**config.mk**
```make
export PLATFORM = asap7
export DESIGN_NAME = morph3x3_filter
export DESIGN_NICKNAME = d
export VERILOG_FILES = /design/src/rtl/morph3x3_filter.sv
export SDC_FILE = /design/constraint.sdc
export NUM_CORES = 2
export LEC_CHECK = 0
export BUFFER_PORTS_ARGS = -buffer_cell BUFx2_ASAP7_75t_R
export CAP_MARGIN = 25
export CORE_MARGIN = 0.5
export CORE_UTILIZATION = 60
export CORNER = BC
export DETAILED_ROUTE_END_ITERATION = 8
export HOLD_SLACK_MARGIN = 15.0
export PLACE_DENSITY_LB_ADDON = 0.25
export SYNTH_ARGS = -nofsm -noshare
export SYNTH_HDL_FRONTEND = slang
export SYNTH_SLANG_ARGS = --single-unit
```
**constraint.sdc**
```tcl
# times in ps, capacitances in fF
create_clock -name clock -period 910 [get_ports clock]
set_clock_uncertainty 15 [all_clocks]
set_input_delay 136.5 -clock clock [delete_from_list [all_inputs] [get_ports clock]]
set_output_delay 136.5 -clock clock [all_outputs]
set_load 2 [all_outputs]
```
**src/rtl/morph3x3_filter.sv**
```systemverilog
// Streaming 3x3 binary dilation/erosion over N independent bit planes.
// Two rows live in one prefetched line-buffer RAM; borders are padded with the neutral value.
`timescale 1ns/1ps
module morph3x3_filter #(
    parameter int N         = 1,
    parameter int MAX_WIDTH = 1024,
    parameter int WW        = 16
) (
    input  logic          clock,
    input  logic          reset_n,
    input  logic [WW-1:0] width,
    input  logic [WW-1:0] height,
    input  logic          mode,
    input  logic [8:0]    mask,
    input  logic          in_write,
    input  logic [N-1:0]  in_pixel,
    output logic          out_read,
    output logic [N-1:0]  out_pixel,
    output logic          busy,
    output logic          frame_done,
    output logic          cfg_err
);

    localparam int AW = (MAX_WIDTH > 1) ? $clog2(MAX_WIDTH) : 1;
    localparam logic [WW:0] MAX_W = (WW+1)'(MAX_WIDTH);

    typedef enum logic [1:0] {IDLE, RUN, FLUSH} state_t;
    state_t state_reg, state_next;

    logic [WW-1:0]    w_reg, h_reg, col_reg, row_reg, cen_col_reg, cen_row_reg;
    logic [AW-1:0]    addr_reg, next_addr, rd_addr;
    logic             mode_reg, primed_reg;
    logic [8:0]       mask_reg, tap_ok;
    logic [2:0][N-1:0] left_reg, mid_reg, new_col;
    logic [2*N-1:0]   line_mem [MAX_WIDTH];
    logic [2*N-1:0]   line_rd_reg;

    logic          cfg_ok, start, wr_fire, emit, col_last, row_last, last_in, flush_end;
    logic [WW-1:0] eff_w, next_col;
    logic [N-1:0]  wr_pix, result;
    logic [N-1:0]  win [9];

    always_comb begin
        cfg_ok    = (width >= WW'(2)) && ({1'b0, width} <= MAX_W) && (height >= WW'(2));
        start     = (state_reg == IDLE) && in_write && cfg_ok;
        // FLUSH injects zero pixels so the trailing outputs drain; bottom padding masks them.
        wr_fire   = start || ((state_reg == RUN) && in_write) || (state_reg == FLUSH);
        emit      = wr_fire && primed_reg;
        eff_w     = (state_reg == IDLE) ? width : w_reg;
        col_last  = (col_reg == eff_w - WW'(1));
        row_last  = (row_reg == h_reg - WW'(1));
        next_col  = col_last ? '0 : col_reg + WW'(1);
        next_addr = col_last ? '0 : addr_reg + AW'(1);
        // Prefetch the column that the next write will need, so read data is ready in time.
        rd_addr   = wr_fire ? next_addr : addr_reg;
        wr_pix    = (state_reg == FLUSH) ? '0 : in_pixel;
        last_in   = (state_reg == RUN) && in_write && row_last && col_last;
        flush_end = (state_reg == FLUSH) && (row_reg == WW'(1)) && (col_reg == '0);
        new_col[0] = line_rd_reg[2*N-1:N];
        new_col[1] = line_rd_reg[N-1:0];
        new_col[2] = wr_pix;
    end

    always_comb begin
        state_next = state_reg;
        unique case (state_reg)
            IDLE:    if (start)     state_next = RUN;
            RUN:     if (last_in)   state_next = FLUSH;
            FLUSH:   if (flush_end) state_next = IDLE;
            default:                state_next = IDLE;
        endcase
    end

    always_comb begin
        for (int k = 0; k < 9; k++) begin
            tap_ok[k] = mask_reg[k]
                && !((k < 3)      && (cen_row_reg == '0))
                && !((k >= 6)     && (cen_row_reg == h_reg - WW'(1)))
                && !((k % 3 == 0) && (cen_col_reg == '0))
                && !((k % 3 == 2) && (cen_col_reg == w_reg - WW'(1)));
        end
    end

    for (genvar gi = 0; gi < 9; gi++) begin : g_tap
        localparam int R = gi / 3;
        localparam int C = gi % 3;
        if (C == 0) begin : g_left
            assign win[gi] = left_reg[R];
        end else if (C == 1) begin : g_mid
            assign win[gi] = mid_reg[R];
        end else begin : g_right
            assign win[gi] = new_col[R];
        end
    end

    for (genvar gi = 0; gi < N; gi++) begin : g_plane
        logic [8:0] bits;
        always_comb begin
            for (int k = 0; k < 9; k++) bits[k] = win[k][gi];
        end
        assign result[gi] = mode_reg ? &(bits | ~tap_ok) : |(bits & tap_ok);
    end

    // Each entry holds {row r-1, row r} for its column.
    always_ff @(posedge clock) begin
        if (wr_fire) line_mem[addr_reg] <= {new_col[1], wr_pix};
        line_rd_reg <= line_mem[rd_addr];
    end

    always_ff @(posedge clock or negedge reset_n) begin
        if (!reset_n) begin
            state_reg   <= IDLE;
            w_reg       <= '0;
            h_reg       <= '0;
            mode_reg    <= 1'b0;
            mask_reg    <= '0;
            col_reg     <= '0;
            row_reg     <= '0;
            addr_reg    <= '0;
            cen_col_reg <= '0;
            cen_row_reg <= '0;
            primed_reg  <= 1'b0;
            left_reg    <= '0;
            mid_reg     <= '0;
            out_read    <= 1'b0;
            out_pixel   <= '0;
            frame_done  <= 1'b0;
            cfg_err     <= 1'b0;
        end else begin
            state_reg  <= state_next;
            out_read   <= emit;
            frame_done <= emit && flush_end;
            cfg_err    <= (state_reg == IDLE) && in_write && !cfg_ok;
            if (emit) out_pixel <= result;
            if (start) begin
                w_reg    <= width;
                h_reg    <= height;
                mode_reg <= mode;
                mask_reg <= mask;
            end
            if (flush_end) begin
                col_reg     <= '0;
                row_reg     <= '0;
                addr_reg    <= '0;
                cen_col_reg <= '0;
                cen_row_reg <= '0;
                primed_reg  <= 1'b0;
            end else if (wr_fire) begin
                col_reg  <= next_col;
                addr_reg <= next_addr;
                if (col_last) row_reg <= row_last ? '0 : row_reg + WW'(1);
                // Outputs begin with the write after pixel (1,0), i.e. W+1 writes in.
                if ((row_reg == WW'(1)) && (col_reg == '0)) primed_reg <= 1'b1;
                left_reg <= mid_reg;
                mid_reg  <= new_col;
                if (emit) begin
                    if (cen_col_reg == w_reg - WW'(1)) begin
                        cen_col_reg <= '0;
                        cen_row_reg <= (cen_row_reg == h_reg - WW'(1)) ? '0 : cen_row_reg + WW'(1);
                    end else begin
                        cen_col_reg <= cen_col_reg + WW'(1);
                    end
                end
            end
        end
    end

    assign busy = (state_reg == FLUSH);

endmodule

```
==> summary.md <==
| Metric | Value |
|---|---|
| Power consumption | `6.97 mW` |
| Die X | `53.8 um` |
| Mapped cell area | `1670 sq um` |
| Crit share post-route | `0.882` |
| CTS sink cnt | `2,179` |
| M2 WL | `14,700 um` |
| Setup bufs post-CTS | `0` |
| First-pass GRT wire length | `70,700 um` |
| Reg2Reg Setup Slack | `107 ps` |
| Post-synthesis sequential area ratio | `0.387` |
| CP endpoint kind | `register` |
| CTS clock-pin slew for the worst setup and hold paths | `18 ps` |
| Max_cap viols | `0` |
| Dpl cells | `12,311` |
| Later-pin clock latency in the skew report | `103 ps` |
| Number of iterations in the first detailed-routing pass | `5` |
| Place WS | `146 ps` |
| Hold WC Path Type | `reg -> reg` |
| # setup viols final | `0` |
| Fin. max-slew vios | `225` |
| Clock H-tree levels | `3` |
| Vias in the first global route | `112,207` |
| Crit-path slowest cell | `DFFASRHQNx1` |
| Wirelength, routed | `50,000 um` |
| Die ar. | `2890 sq um` |
| Max reg flops | `2,048` |
| Worst rel slew slack | `-0.388` |
| Slowest cell delay on critical path | `99 ps` |
| Biggest register | `line_mem` |
| Die H | `53.8 um` |
| Wire per inst | `3.99 um` |
| Post-route setup TNS | `0 ps` |
| Ys async rst share | `0.0592` |
| Tmin final | `803 ps` |
| DR iter-0 viols | `4,176` |
| Worst VDD drop | `0.00331 V` |
| CP arrival | `866 ps` |
| Ys flop type | `DFFHQNx1` |
| Clock tree buffer depth | `3` |
| Buffers on Ports | `50` |
| Worst path required time | `974 ps` |
| CP Max Fanout | `62` |
| Failing checks | `max-slew violations` |
| Most common cell on crit path | `AO21x1` |
| WS Path Type | `reg -> reg` |
| Overflow after GRT | `0` |
| CORE AREA | `2770 sq um` |
| Num CTS Buffers | `110` |
| Vias per std cell | `10.4` |
| Yosys reg bits | `2,179` |
| Post_cts resized | `0` |
| Status | `finished, violations left` |
| Yosys cell types | `46` |
| Post-DP HPWL | `29,700 um` |
| Net count, final | `11,888` |
| CTS tree | `done` |
| FF-to-FF path depth | `18` |
| Final WS setup | `107 ps` |
| Worst-margin pin slew | `444 ps` |
| Synthesis Warnings | `1` |
| Largest net degree at the start of global routing | `145` |
| WP buf/inv | `1` |
| Fin cells | `12,523` |
| WL M4 | `9000 um` |
| Fmax | `1250 MHz` |
| Via Count | `130,040` |
| CP Launch Type | `register` |
| Hold depth | `1` |
| CP Depth | `18` |
| GP Congestion | `0.617` |
| Crit path max-delay family | `simple AND/OR/NAND/NOR gates` |
| PwrDens | `4120 nW/um^2` |
| M3 WL post-DR | `24,000 um` |
| Avg Inst Size Synth | `0.131 sq um` |
| Final ANT Viol Nets | `0` |
| I/O Pins | `51` |
| Area grow syn2layout | `1.12%` |
| Diodes inserted | `0` |
| Cell row count | `195` |
| CP cell instances | `NAND2x2, AND3x1, OAI21x1, OR5x1, XNOR2x1, AO21x1, OR5x2, AND2x6, BUFx6f, AO221x1, AO21x1, OA211x2, AOI21x1, AO21x1, OR3x1, AND4x1, AND3x1, AO221x1` |
| Unrepaired setup endpoints after global routing | `false` |
| Mapped Cells | `12,741` |
| Layout cell share with drive strength beyond 1 | `0.150` |
| DR DRC count | `0` |
| Total GRT Usage | `0.198` |
| Final Hold Fails | `0` |
| CTS root buf | `BUFx16f` |
| Starting Density | `0.602` |
| Leakage | `1190 nW` |
[Yosys cell counts (8+ instances only)]
cell | n | area (sq um)
AO22x1 | 27 | 3.54
AND5x1 | 15 | 1.75
AND4x1 | 110 | 11.2
XNOR2x2 | 47 | 7.54
AO211x2 | 9 | 2.10
OR4x1 | 56 | 5.72
OR2x2 | 100 | 8.75
AO32x1 | 259 | 30.2
NOR2x1 | 529 | 46.3
BUFx3 | 25 | 2.19
OAI22x1 | 34 | 4.96
AO33x2 | 18 | 2.62
AOI22x1 | 10 | 1.46
DFFHQNx1 | 2050 | 598
XOR2x2 | 28 | 4.49
AOI21x1 | 1638 | 191
OA211x2 | 147 | 17.1
AOI211x1 | 23 | 4.02
OR3x1 | 563 | 49.3
AO21x1 | 893 | 78.1
INVx1 | 163 | 7.13
DFFASRHQNx1 | 129 | 48.9
OR5x1 | 19 | 2.22
OAI21x1 | 75 | 8.75
NAND2x1 | 995 | 87.0
OA21x2 | 475 | 48.5
BUFx2 | 1418 | 103
AND3x1 | 1855 | 162
AND2x2 | 322 | 28.2
AO221x1 | 602 | 87.8
NOR3x1 | 8 | 1.28
NAND3x1 | 13 | 2.08
OA22x2 | 49 | 7.14
[worst paths after layout]
kind,startpoint,end
max reg2reg,state_reg[1],line_rd_reg[0]
min reg2reg,line_mem[250][1],line_mem[250][1]
min in group asynchronous,reset_n,col_reg[9]
max in group asynchronous,reset_n,h_reg[15]
min,line_mem[250][1],line_mem[250][1]
max,state_reg[1],line_rd_reg[0]
[what timing repair did]
action                                 CTS  global route
endpoints found under the hold margin    2             0
setup endpoints to repair                0             0
hold buffers                             1             0
[power breakdown]
part / switching, mW / leakage, nW / internal (mW)
Combinational: 0.0134 / 840 / 0.00428
Clock: 1.38 / 65.8 / 2.05
Sequential: 0 / 280 / 3.52
Total: 1.40 / 1190 / 5.57
[metrics by stage]
| stage | cell area [sq um] | hold slack, ps | util |
|---|---|---|---|
| finish | 1690 | 20.6 | 0.609 |
| global route | 1690 | 21.2 | 0.609 |
| CTS | 1690 | 15.9 | 0.608 |
| detailed placement | 1620 | 20.3 | 0.585 |
| global placement | 1620 | 19.8 | 0.584 |
| floorplan | 1680 | 18.8 | - |
[cells in the final DEF (no fill, tap or decap), types with 28 or more instances in the layout]
| cell | count |
|---|---|
| AND2x2 | 319 |
| AND3x1 | 1844 |
| AND4x1 | 105 |
| AO21x1 | 891 |
| AO221x1 | 601 |
| AO32x1 | 259 |
| AOI21x1 | 1638 |
| BUFx2 | 59 |
| BUFx24 | 123 |
| BUFx3 | 175 |
| BUFx6f | 70 |
| DFFASRHQNx1 | 129 |
| DFFHQNx1 | 2049 |
| INVx1 | 161 |
| NAND2x1 | 990 |
| NOR2x1 | 506 |
| OA211x2 | 147 |
| OA21x2 | 475 |
| OA22x2 | 49 |
| OAI21x1 | 75 |
| OAI22x1 | 34 |
| OR2x2 | 100 |
| OR3x1 | 560 |
| OR4x1 | 56 |
| TIEHIx1 | 129 |
| XNOR2x2 | 47 |
| XOR2x2 | 28 |
[kinds of logic after synthesis]
logic type / after synthesis / share of synthesized area
AND/OR/NAND/NOR: 4587 / 0.243
AO/OA/AOI/OAI: 4286 / 0.295
flip-flops: 2179 / 0.387
buffers and inverters: 1611 / 0.0678
XOR/XNOR: 76 / 0.00730
adder cells (fa/ha/maj): 1 / 0.0000785
other: 1 / 0.0000262
[cell type report]
class,count,area (sq um)
clock buffer,164,60.8
clock inverter,42,5.42
fill,13452,1080
inverter,163,7.17
multi-input combinational,8950,914
sequential,2179,647
tap,587,17.1
tie,129,5.64
timing repair buffer,309,33.4
[routing by layer]
metal / share of wire / vias to the layer above / global-route usage
M7: 0.0010 / - / 0.00203
M6: 0.0015 / 19 / 0.000192
M5: 0.045 / 91 / 0.0536
M4: 0.18 / 1498 / 0.0745
M3: 0.48 / 13388 / 0.402
M2: 0.29 / 70984 / 0.440
M1: - / 44060 / -
Power figures use the tool's default switching activity.
